==> src/rtl/alu_pkg.sv <==
// Shared types and widths for the alu_bus initiator and its users.
package alu_pkg;

    localparam int unsigned DATA_W = 16;

    typedef enum logic [2:0] {
        OP_NOP = 3'd0,
        OP_ADD = 3'd1,
        OP_SUB = 3'd2,
        OP_MUL = 3'd3,
        OP_DIV = 3'd4,
        OP_AND = 3'd5,
        OP_OR  = 3'd6,
        OP_NOT = 3'd7
    } alu_op_e;

    typedef enum logic [1:0] {
        IDLE,
        DRIVE,
        RESP
    } drv_state_e;

endpackage

==> src/rtl/alu_driver_if.sv <==
// alu_bus: operation/operand lines into the combinational alu and its result.
interface alu_bus;
    import alu_pkg::*;

    alu_op_e           op;
    logic [DATA_W-1:0] operand_1;
    logic [DATA_W-1:0] operand_2;
    logic [DATA_W-1:0] result;

    modport master (output op, output operand_1, output operand_2, input result);
    modport slave  (input op, input operand_1, input operand_2, output result);

endinterface

==> src/rtl/alu_driver_stats.sv <==
// Response handshake counters; compiled only when ALU_DRIVER_STATS_EN is defined.
`ifdef ALU_DRIVER_STATS_EN
module alu_driver_stats (
    input  logic        clk,
    input  logic        rst,
    input  logic        fire,
    input  logic        err,
    output logic [31:0] stat_ops,
    output logic [31:0] stat_errs
);

    always_ff @(posedge clk) begin
        if (rst) begin
            stat_ops  <= '0;
            stat_errs <= '0;
        end else if (fire) begin
            stat_ops <= stat_ops + 32'd1;
            if (err) stat_errs <= stat_errs + 32'd1;
        end
    end

endmodule
`endif

==> src/rtl/alu_driver.sv <==
// Initiator on alu_bus: accepts commands, drives the alu for SETTLE_CYCLES, returns tagged results.
// Optional handshake statistics under macro ALU_DRIVER_STATS_EN.
module alu_driver
    import alu_pkg::*;
#(
    parameter int unsigned TAG_W         = 4,
    parameter int unsigned SETTLE_CYCLES = 1
) (
    input  logic              clk,
    input  logic              rst,
    input  logic              cmd_valid,
    output logic              cmd_ready,
    input  alu_op_e           cmd_op,
    input  logic [DATA_W-1:0] cmd_a,
    input  logic [DATA_W-1:0] cmd_b,
    input  logic [TAG_W-1:0]  cmd_tag,
    output logic              rsp_valid,
    input  logic              rsp_ready,
    output logic [DATA_W-1:0] rsp_result,
    output logic [TAG_W-1:0]  rsp_tag,
    output logic              rsp_err,
`ifdef ALU_DRIVER_STATS_EN
    output logic [31:0]       stat_ops,
    output logic [31:0]       stat_errs,
`endif
    alu_bus.master            alu
);

    localparam int unsigned CNT_W = $clog2(SETTLE_CYCLES + 1);

    drv_state_e        state, state_nx;
    logic [CNT_W-1:0]  cnt, cnt_nx;
    alu_op_e           op_r, op_nx;
    logic [DATA_W-1:0] opnd_1, opnd_1_nx, opnd_2, opnd_2_nx;
    logic              valid_nx, err_nx;
    logic [DATA_W-1:0] result_nx;
    logic [TAG_W-1:0]  tag_nx;
    logic              accept;

    assign alu.op        = op_r;
    assign alu.operand_1 = opnd_1;
    assign alu.operand_2 = opnd_2;

    always_ff @(posedge clk) begin
        if (rst) begin
            state      <= IDLE;
            cnt        <= '0;
            op_r       <= OP_NOP;
            opnd_1     <= '0;
            opnd_2     <= '0;
            rsp_valid  <= 1'b0;
            rsp_result <= '0;
            rsp_tag    <= '0;
            rsp_err    <= 1'b0;
        end else begin
            state      <= state_nx;
            cnt        <= cnt_nx;
            op_r       <= op_nx;
            opnd_1     <= opnd_1_nx;
            opnd_2     <= opnd_2_nx;
            rsp_valid  <= valid_nx;
            rsp_result <= result_nx;
            rsp_tag    <= tag_nx;
            rsp_err    <= err_nx;
        end
    end

    always_comb begin
        state_nx  = state;
        cnt_nx    = cnt;
        op_nx     = op_r;
        opnd_1_nx = opnd_1;
        opnd_2_nx = opnd_2;
        valid_nx  = rsp_valid;
        result_nx = rsp_result;
        tag_nx    = rsp_tag;
        err_nx    = rsp_err;

        cmd_ready = !rst && ((state == IDLE) || (state == RESP && rsp_ready));
        accept    = cmd_valid && cmd_ready;

        case (state)
            DRIVE: begin
                if (cnt == '0) begin
                    result_nx = alu.result;
                    err_nx    = 1'b0;
                    valid_nx  = 1'b1;
                    op_nx     = OP_NOP;
                    state_nx  = RESP;
                end else begin
                    cnt_nx = cnt - 1'b1;
                end
            end
            RESP: begin
                if (rsp_ready) begin
                    valid_nx = 1'b0;
                    state_nx = IDLE;
                end
            end
            default: ;
        endcase

        // A new command overrides the RESP release so back-to-back transfers leave no idle cycle.
        if (accept) begin
            tag_nx = cmd_tag;
            if (cmd_op == OP_DIV && cmd_b == '0) begin
                result_nx = '1;
                err_nx    = 1'b1;
                valid_nx  = 1'b1;
                state_nx  = RESP;
            end else if (cmd_op == OP_NOP) begin
                result_nx = '0;
                err_nx    = 1'b0;
                valid_nx  = 1'b1;
                state_nx  = RESP;
            end else begin
                op_nx     = cmd_op;
                opnd_1_nx = cmd_a;
                opnd_2_nx = cmd_b;
                cnt_nx    = CNT_W'(SETTLE_CYCLES - 1);
                valid_nx  = 1'b0;
                state_nx  = DRIVE;
            end
        end
    end

`ifdef ALU_DRIVER_STATS_EN
    alu_driver_stats u_stats (
        .clk       (clk),
        .rst       (rst),
        .fire      (rsp_valid && rsp_ready),
        .err       (rsp_err),
        .stat_ops  (stat_ops),
        .stat_errs (stat_errs)
    );
`endif

endmodule

==> src/flat_wrapper.sv <==
// flat-port wrapper written by rule: the top's interface ports become plain ports
module alu_driver_flat import alu_pkg::*;
#(
    parameter int unsigned TAG_W         = 4,
    parameter int unsigned SETTLE_CYCLES = 1
)
  (clk, rst, cmd_valid, cmd_ready, cmd_op, cmd_a, cmd_b, cmd_tag, rsp_valid, rsp_ready, rsp_result, rsp_tag, rsp_err, alu_op, alu_operand_1, alu_operand_2, alu_result);
  alu_bus alu_i ();
  input  logic clk;
  input  logic rst;
  input  logic cmd_valid;
  output logic cmd_ready;
  input  alu_op_e cmd_op;
  input  logic [DATA_W-1:0] cmd_a;
  input  logic [DATA_W-1:0] cmd_b;
  input  logic [TAG_W-1:0] cmd_tag;
  output logic rsp_valid;
  input  logic rsp_ready;
  output logic [DATA_W-1:0] rsp_result;
  output logic [TAG_W-1:0] rsp_tag;
  output logic rsp_err;
  output wire logic [$bits(alu_i.op)-1:0] alu_op;
  output wire logic [$bits(alu_i.operand_1)-1:0] alu_operand_1;
  output wire logic [$bits(alu_i.operand_2)-1:0] alu_operand_2;
  input wire logic [$bits(alu_i.result)-1:0] alu_result;
  assign alu_op = alu_i.op;
  assign alu_operand_1 = alu_i.operand_1;
  assign alu_operand_2 = alu_i.operand_2;
  assign alu_i.result = alu_result;
  alu_driver #(.TAG_W(TAG_W), .SETTLE_CYCLES(SETTLE_CYCLES)) u_core (.clk(clk), .rst(rst), .cmd_valid(cmd_valid), .cmd_ready(cmd_ready), .cmd_op(cmd_op), .cmd_a(cmd_a), .cmd_b(cmd_b), .cmd_tag(cmd_tag), .rsp_valid(rsp_valid), .rsp_ready(rsp_ready), .rsp_result(rsp_result), .rsp_tag(rsp_tag), .rsp_err(rsp_err), .alu(alu_i));
endmodule
==> config.mk <==
export PLATFORM = ihp-sg13g2
export DESIGN_NAME = alu_driver_flat
export DESIGN_NICKNAME = d
export VERILOG_FILES = /design/src/rtl/alu_pkg.sv /design/src/rtl/alu_driver_if.sv /design/src/rtl/alu_driver_stats.sv /design/src/rtl/alu_driver.sv /design/src/flat_wrapper.sv
export SDC_FILE = /design/constraint.sdc
export NUM_CORES = 1
export LEC_CHECK = 0
export BUFFER_PORTS_ARGS = -buffer_cell sg13g2_buf_2
export CAP_MARGIN = 5
export CORE_MARGIN = 20
export CORE_UTILIZATION = 45
export CTS_BUF_LIST = sg13g2_buf_8
export DETAILED_ROUTE_END_ITERATION = 12
export PLACE_DENSITY = 0.76
export SLEW_MARGIN = 10
export SYNTH_ARGS = -nofsm -noshare
export SYNTH_HDL_FRONTEND = slang
export SYNTH_SLANG_ARGS = --single-unit
==> constraint.sdc <==
create_clock -name clk -period 1.21 [get_ports clk]
set_input_delay 0.0605 -clock clk [delete_from_list [all_inputs] [get_ports clk]]
set_output_delay 0.0605 -clock clk [all_outputs]
set_load 0.005 [all_outputs]
==> results_dict.tcl, run 1 <==
set metrics [dict create \
    final_common_cell "buf_2" \
    final_nets 565 \
    cp-end-kind "register" \
    clock_path_buffers 2 \
    status "finished, violations left" \
    first_global_vias 2737 \
    min_path_type "in2reg" \
    fmax_ghz 0.921 \
    violations "fanout limit" \
    r2r_slack_ns 0.12 \
    cts_tree "done" \
    tns_ns 0 \
    maxSlewViolCount 0 \
    rsz0062_at_grt "no" \
    layout.cells.non_filler 509 \
    regToRegEndpoint "u_core.alu.operand_2[3]" \
    reg2reg_depth 6 \
    drive_gt1_frac 0.293 \
    drt-vias-per-instance 4.92 \
    critPathArrivalTime_ns 1.19 \
    clock-sinks 59 \
    dpl-instance-area_sq_um 6940 \
    synth_cells 288 \
    fin_crit_ns 1.09 \
    period_share 0.898 \
    drcViolationCount 0 \
    ant_nets 0 \
    routedWlPerCell_um 22.8 \
    rows 28 \
    die_x_um 149 \
    vdd_drop_max_mv 18.9 \
    drt-initial-drc-count 134 \
    grt_pass1_wl_um 17700 \
    finalWorstSetupSlack_ns 0.124 \
    post-place-ws_ns -0.0349 \
    grt_start_max_net_pins 17 \
    worstSetupStartpointType "register" \
    synth_area_per_cell_sq_um 18.6 \
    area_delta_synth_final_pct 39.0 \
    grt_overflow 0 \
    ys_ff_latch 59 \
    start_util 0.466 \
    worstPathMaxFanout 7 \
    path_clk_slew_ns 0.03 \
    cts-buffers-inserted 17 \
    die-height_um 149 \
    hp-start "rst" \
    p_total_mw 4.96 \
    io_buffers 116 \
    setup_viol_count_final 0 \
    antenna_found_initial 0 \
    drt_wl_total_um 11600 \
    netlist_area_sq_um 5360 \
    grt.total_usage 0.0734 \
    clock_tree.root_cell "buf_8" \
    cts_setup_buffers 0 \
    clock_skew_ns 0.00188 \
    io_pins 117 \
    timing.rr.start "u_core.rsp_valid" \
    slew_headroom 0.862 \
    crit_type "reg2reg" \
    worstHoldPathCells 2 \
    layout_common_cells "121 x buf_2, 59 x dfrbpq_1, 59 x tiehi, 35 x a21oi_1, 33 x nor2b_1" \
    nFillCells 595 \
    clock_latency_ns 0.22 \
    dp_cells 483 \
    cp-startpoint "u_core.rsp_valid" \
    firstDrtPassIters 4 \
    die_area_sq_um 22200 \
    hold_violations 0 \
    h-tree-depth 4 \
    yosys_warnings 1 \
    max_slew.worst_pin.slew_ns 0.347 \
    dpl.hpwl_um 9680 \
    min_to "u_core.rsp_valid" \
    power.density_nw_per_um2 666 \
    ys_types 25 \
    synth-seq-area-share 0.540 \
    vias 2505 \
    core_area_sq_um 11500 \
    fin_area_sq_um 7440 \
    drv_fanout 1 \
    gp_congestion 0.553 \
    cap_violations 0 \
    critPathRequiredTime_ns 1.31 \
    p_leak_nw 299 \
    taps 0 \
    antenna_cells 0 \
]
[repair_timing]
action                     4_1_cts  5_1_grt
setup endpoints to repair        0        8
gates resized for setup          0        2
hold buffers                     4        0
hold endpoints to repair         4        0
[cells in the mapped netlist]
| library cell | number | area share |
|---|---|---|
| dfrbpq_1 | 59 | 0.54 |
| a21oi_1 | 35 | 0.059 |
| nor2b_1 | 35 | 0.059 |
| mux2_1 | 29 | 0.098 |
| o21ai_1 | 25 | 0.042 |
| inv_1 | 21 | 0.021 |
| and3_1 | 18 | 0.043 |
| buf_1 | 15 | 0.020 |
| nand2_1 | 12 | 0.016 |
| nand3_1 | 8 | 0.014 |
| nor4_1 | 7 | 0.014 |
| buf_16 | 3 | 0.025 |
| buf_2 | 3 | 0.0051 |
| mux2_2 | 3 | 0.011 |
| nor2_1 | 3 | 0.0041 |
| a221oi_1 | 2 | 0.0054 |
| nor3_1 | 2 | 0.0034 |
| a22oi_1 | 1 | 0.0020 |
| buf_8 | 1 | 0.0044 |
| nand2b_1 | 1 | 0.0017 |
| nand3b_1 | 1 | 0.0024 |
| nand4_1 | 1 | 0.0020 |
| or2_1 | 1 | 0.0017 |
| or4_1 | 1 | 0.0027 |
| tiehi | 1 | 0.0014 |
[where the power goes]
group / internal (mW) / total, mW / switching, mW
Combinational: 0.296 / 0.513 / 0.218
Sequential: 2.82 / 2.87 / 0.0461
Clock: 1.03 / 1.58 / 0.547
Total: 4.15 / 4.96 / 0.811
[worst max-delay path by stage]
stage	to	slack [ns]
detailed placement	u_core.alu.operand_2[3]	-0.03
finish	u_core.alu.operand_2[3]	0.12
CTS	u_core.rsp_result[13]	0.06
global placement	u_core.alu.operand_2[3]	-0.0002
floorplan	u_core.rsp_result[7]	0.21
global route	u_core.alu.operand_2[3]	0.05
[state kept, by name, summed over array words and instances, names as in the netlist, 3 cells and up]
signal and cells:
u_core.alu.operand_1 16, u_core.alu.operand_2 16, u_core.rsp_tag 4, u_core.rsp_result 16, u_core.alu.op 3
[cell families after synthesis]
logic type	count (synthesis)	share of synthesized area
and+or+nand+nor	90	0.164
AOI/OAI and AO/OA	63	0.109
DFF	59	0.540
buffers and inverters	43	0.0766
muxes	32	0.109
other	1	0.00136
[layout make-up]
class	instances	area, sq um	area share
Sequential cell	59	2890	0.388
Inverter	21	114	0.0154
Timing Repair Buffer	163	1530	0.205
Clock inverter	5	27.2	0.00366
Clock buffer	17	401	0.0539
Tie cell	59	428	0.0575
Multi-Input combinational cell	185	2060	0.276
[routing by layer]
metal	vias to the layer above	track usage	wire length (um)
Metal2	1069	0.185	6420
Metal4	0	0	78
Metal3	22	0.117	5110
Metal1	1414	-	-
Metal5	-	0	0
[worst max-delay path: stages, from the launching register on]
cell and delay [ns]:
dfrbpq_1 0.25, nor2b_2 0.17, nor4_1 0.06, o21ai_1 0.06, buf_2 0.13, buf_2 0.12
mux2_2 0.18
[metrics by stage]
step | utilization | hold WS (ns)
2_1_floorplan | - | 0.156
3_3_place_gp | 0.605 | 0.224
3_5_place_dp | 0.605 | 0.225
4_1_cts | 0.648 | 0.00510
5_1_grt | 0.648 | 0.00717
6_report | 0.648 | 0.0133
Note: power is estimated with default switching activity, not from simulation.
==> run 2, diff against run 1 <==
==> constraint.sdc (replaced) <==
create_clock -name clk -period 1.1 [get_ports clk]
set_input_delay 0.055 -clock clk [delete_from_list [all_inputs] [get_ports clk]]
set_output_delay 0.055 -clock clk [all_outputs]
set_load 0.005 [all_outputs]
==> results_dict.tcl, run 2 (same netlist as run 1, synthesis figures left out) <==
set metrics [dict create \
    vdd_drop_max_mv 5.95 \
    start_util 0.466 \
    grt_overflow 0 \
    rsz0062_at_grt "no" \
    tns_ns 0 \
    ant_nets 0 \
    power.density_nw_per_um2 717 \
    io_buffers 116 \
    die_x_um 149 \
    clock_tree.root_cell "buf_8" \
    reg2reg_depth 6 \
    dpl-instance-area_sq_um 7110 \
    gp_congestion 0.544 \
    setup_viol_count_final 0 \
    path_clk_slew_ns 0.03 \
    critPathRequiredTime_ns 1.20 \
    cp-end-kind "register" \
    firstDrtPassIters 4 \
    antenna_cells 0 \
    clock_skew_ns 0.00247 \
    taps 0 \
    area_delta_synth_final_pct 42.9 \
    drt-vias-per-instance 5.03 \
    critPathArrivalTime_ns 1.14 \
    fmax_ghz 0.964 \
    clock_path_buffers 2 \
    drcViolationCount 0 \
    fin_crit_ns 1.04 \
    clock-sinks 59 \
    drv_fanout 1 \
    maxSlewViolCount 0 \
    core_area_sq_um 11500 \
    register_area_sq_um 2890 \
    clock_latency_ns 0.22 \
    final_nets 580 \
    drt-initial-drc-count 115 \
    first_global_vias 2805 \
    worstHoldPathCells 2 \
    routedWlPerCell_um 23.0 \
    worstPathMaxFanout 4 \
    min_path_type "in2reg" \
    min_to "u_core.alu.operand_1[8]" \
    worstSetupStartpointType "register" \
    antenna_found_initial 0 \
    period_share 0.943 \
    die_area_sq_um 22200 \
    nFillCells 578 \
    crit_type "reg2reg" \
    hp-start "cmd_a[8]" \
    grt.total_usage 0.0739 \
    vias 2634 \
    slew_headroom 0.884 \
    status "finished, violations left" \
    grt_pass1_wl_um 17800 \
    timing.rr.start "u_core.rsp_valid" \
    cap_violations 0 \
    final_common_cell "buf_2" \
    h-tree-depth 4 \
    grt_start_max_net_pins 17 \
    r2r_slack_ns 0.06 \
    max_slew.worst_pin.slew_ns 0.292 \
    cts_tree "done" \
    fin_area_sq_um 7650 \
    cts-buffers-inserted 17 \
    regToRegEndpoint "u_core.alu.operand_2[3]" \
    rows 28 \
    drt_wl_total_um 12000 \
    layout_common_cells "129 x buf_2, 59 x dfrbpq_1, 59 x tiehi, 35 x a21oi_1, 34 x buf_1" \
    p_leak_nw 290 \
    drive_gt1_frac 0.317 \
    multi_input_area_sq_um 2100 \
    io_pins 117 \
    cts_setup_buffers 0 \
    dpl.hpwl_um 9810 \
    die-height_um 149 \
    violations "fanout limit" \
    hold_violations 0 \
]
-- run 2: cell types whose count changed in the layout (fill, tap and decap cells not counted) --
cell / change
buf_1: +2
nor3_2: +1
nor3_1: -1
nor4_1: -3
buf_8: +1
buf_4: +4
nor4_2: +3
buf_2: +8
-- run 2: where the power goes --
part	switching [mW]	internal, mW	total, mW
sequential	0.0473	3.10	3.15
combinational	0.256	0.348	0.604
clock	0.597	1.13	1.73
total	0.900	4.58	5.48
-- run 2: worst max path at each step --
stage	from	end	slack [ns]
finish	u_core.rsp_valid	u_core.alu.operand_2[3]	0.06
floorplan	u_core.state[0]	u_core.rsp_result[7]	0.10
detailed placement	cmd_b[3]	u_core.alu.operand_2[3]	-0.19
global route	u_core.state[0]	u_core.rsp_result[5]	0.006
global placement	cmd_b[12]	u_core.alu.operand_2[3]	-0.13
CTS	u_core.state[0]	u_core.rsp_result[5]	0.03
-- run 2: routing by layer --
metal	GRT usage	up-vias	wire length, um
Metal2	0.187	1150	6690
Metal4	0.000845	0	191
Metal5	0	-	0
Metal3	0.116	33	5160
Metal1	-	1451	-
-- run 2: critical path: stages (launching register included) --
cell and delay [ns]:
dfrbpq_1 0.23, nor2b_2 0.15, nor4_2 0.05, o21ai_1 0.06, buf_2 0.14, buf_2 0.11, mux2_2 0.18
-- run 2: stage by stage --
step	hold WS [ns]	util	std cells	power, mW	setup slack, ns
final	0.0273	0.667	524	5.48	0.0629
after global routing	0.0127	0.667	524	5.67	0.00590
after CTS	0.0165	0.662	524	5.51	0.0263
after detailed placement	0.220	0.619	498	3.76	-0.188
after global placement	0.218	0.619	498	3.74	-0.129
after floorplan	0.151	-	346	3.48	0.105
-- run 2: cell type report --
class | count | share of cell area
flip-flops and latches | 59 | 0.378
clock buffers | 17 | 0.0524
inverters | 21 | 0.0149
clock inverters | 5 | 0.00356
tie cells | 59 | 0.0560
multi-input cells | 185 | 0.274
repair buffers | 178 | 0.222
-- run 2: what timing repair did --
item,CTS,global route
endpoints found under the hold margin,4,0
gates resized for setup,0,9
hold buffers,4,0
endpoints found under the setup margin,0,42
==> run 3, diff against run 2 <==
--- a/config.mk
+++ b/config.mk
@@ -6,12 +6,12 @@
 export NUM_CORES = 1
 export LEC_CHECK = 0
 export BUFFER_PORTS_ARGS = -buffer_cell sg13g2_buf_2
-export CAP_MARGIN = 5
 export CORE_MARGIN = 20
 export CORE_UTILIZATION = 45
 export CTS_BUF_LIST = sg13g2_buf_8
 export DETAILED_ROUTE_END_ITERATION = 12
 export PLACE_DENSITY = 0.76
+export SETUP_SLACK_MARGIN = 0.5
 export SLEW_MARGIN = 10
 export SYNTH_ARGS = -nofsm -noshare
 export SYNTH_HDL_FRONTEND = slang
==> results_dict.tcl, run 3 (same netlist as run 1, synthesis figures left out) <==
set metrics [dict create \
    grt.total_usage 0.0793 \
    drt_wl_total_um 12500 \
    post-place-ws_ns -0.0817 \
    io_pins 117 \
    hp-start "cmd_a[2]" \
    dpl-instance-area_sq_um 7110 \
    clock_tree.root_cell "buf_8" \
    violations "fanout limit" \
    r2r_slack_ns 0.06 \
    maxSlewViolCount 0 \
    clock_latency_ns 0.22 \
    antenna_cells 0 \
    layout_common_cells "124 x buf_2, 59 x tiehi, 57 x dfrbpq_1, 37 x buf_1, 36 x inv_1" \
    layout.cells.non_filler 542 \
    slowest_delay_ns 0.21 \
    drt-vias-per-instance 5.07 \
    crit_type "reg2reg" \
    firstDrtPassIters 4 \
    fin_area_sq_um 8200 \
    core_area_sq_um 11500 \
    die_x_um 149 \
    die_area_sq_um 22200 \
    critPathArrivalTime_ns 1.14 \
    grt_overflow 0 \
    regToRegEndpoint "u_core.alu.operand_2[15]" \
    max_slew.worst_pin.slew_ns 0.200 \
    utilization 0.714 \
    clock_skew_ns 0.00444 \
    io_buffers 116 \
    period_share 0.944 \
    cp-end-kind "register" \
    drcViolationCount 0 \
    clock-sinks 59 \
    nFillCells 526 \
    vdd_drop_max_mv 10.0 \
    worstHoldPathCells 2 \
    first_global_vias 2915 \
    setup_viol_count_final 0 \
    critPathSlowestCell "dfrbpq_2" \
    critPathRequiredTime_ns 1.20 \
    taps 0 \
    slew_headroom 0.920 \
    antenna_found_initial 0 \
    timing.rr.start "u_core.rsp_valid" \
    whs_ns 0.0222 \
    fin_crit_ns 1.04 \
    rsz0062_at_grt "yes" \
    grt_pass1_wl_um 19100 \
    cap_violations 0 \
    fmax_ghz 0.963 \
    worstSetupStartpointType "register" \
    clock_path_buffers 2 \
    routedWlPerCell_um 23.2 \
    p_leak_nw 272 \
    drv_fanout 1 \
    final_common_cell "buf_2" \
    reg2reg_depth 6 \
    drt-initial-drc-count 114 \
    rows 28 \
    tns_ns 0 \
    cts_tree "done" \
    grt_start_max_net_pins 17 \
    drive_gt1_frac 0.376 \
    cts-buffers-inserted 17 \
    crit_path_cell_trace "nor2b_2 > nor4_2 > o21ai_1 > buf_4 > buf_1 > mux2_2" \
    h-tree-depth 4 \
    dpl.hpwl_um 9900 \
    gp_congestion 0.568 \
    power.density_nw_per_um2 692 \
    min_to "u_core.alu.operand_1[2]" \
    min_path_type "in2reg" \
    area_delta_synth_final_pct 53.2 \
    dp_cells 483 \
    die-height_um 149 \
    vias 2747 \
    status "finished, violations left" \
    final_nets 588 \
    start_util 0.466 \
    hold_violations 0 \
    path_clk_slew_ns 0.03 \
    p_total_mw 5.68 \
    worstPathMaxFanout 6 \
    ant_nets 0 \
    finalWorstSetupSlack_ns 0.0613 \
]
==> run 3: cell types whose count changed in the layout (fill, tap and decap cells not counted), moves of 3 or more <==
| cell | delta |
|---|---|
| buf_16 | +4 |
| nand2_2 | +7 |
| inv_1 | +10 |
| buf_8 | +8 |
| buf_1 | +3 |
| buf_2 | -5 |
| nand2_1 | -7 |
| a21oi_1 | -18 |
| a21oi_2 | +18 |
| nor4_2 | +4 |
| nor4_1 | -4 |
==> run 3: where the power goes <==
part	total [mW]	switching [mW]	internal, mW
Clock	1.81	0.648	1.16
Combinational	0.717	0.292	0.425
Sequential	3.15	0.0474	3.10
Total	5.68	0.987	4.69
==> run 3: how the worst max path moves through the flow <==
| stage | from | to | cells past startpoint |
|---|---|---|---|
| floorplan | u_core.rsp_valid | u_core.alu.operand_1[0] | 6 |
| global placement | cmd_op[0] | u_core.rsp_result[2] | 9 |
| detailed placement | cmd_b[15] | u_core.alu.operand_2[12] | 7 |
| CTS | u_core.state[0] | u_core.alu.operand_2[13] | 6 |
| global route | u_core.state[0] | u_core.rsp_valid | 6 |
| finish | u_core.rsp_valid | u_core.alu.operand_2[15] | 6 |
==> run 3: metal layers <==
layer,part of all wire,wire [um],track usage
Metal2,0.55,6870,0.202
Metal3,0.43,5450,0.124
Metal4,0.018,224,0
Metal5,0,0,0
==> run 3: area by class of cell <==
class / instances / area (sq um) / area share
clock buffers: 17 / 401 / 0.0489
clock inverters: 15 / 81.6 / 0.00995
inverters: 21 / 114 / 0.0139
multi-input cells: 185 / 2270 / 0.277
flip-flops and latches: 59 / 2890 / 0.353
tie cells: 59 / 428 / 0.0522
repair buffers: 186 / 2010 / 0.246
==> run 3: timing repair <==
| item | CTS | global route |
|---|---|---|
| endpoints found under the hold margin | 4 | 0 |
| setup endpoints to repair | 61 | 61 |
| pin swaps | 7 | 12 |
| hold buffers | 4 | 0 |
| setup buffers | 20 | 3 |
| gates resized for setup | 25 | 22 |
==> run 3: worst max-delay path, delay by kind of cell (launching register included) <==
| kind | cells | cell delay (ns) |
|---|---|---|
| AND/OR/NAND/NOR | 2 | 0.20 |
| buffers and inverters | 2 | 0.27 |
| flip-flops | 1 | 0.21 |
| multiplexers | 1 | 0.17 |
| AO/OA/AOI/OAI | 1 | 0.07 |
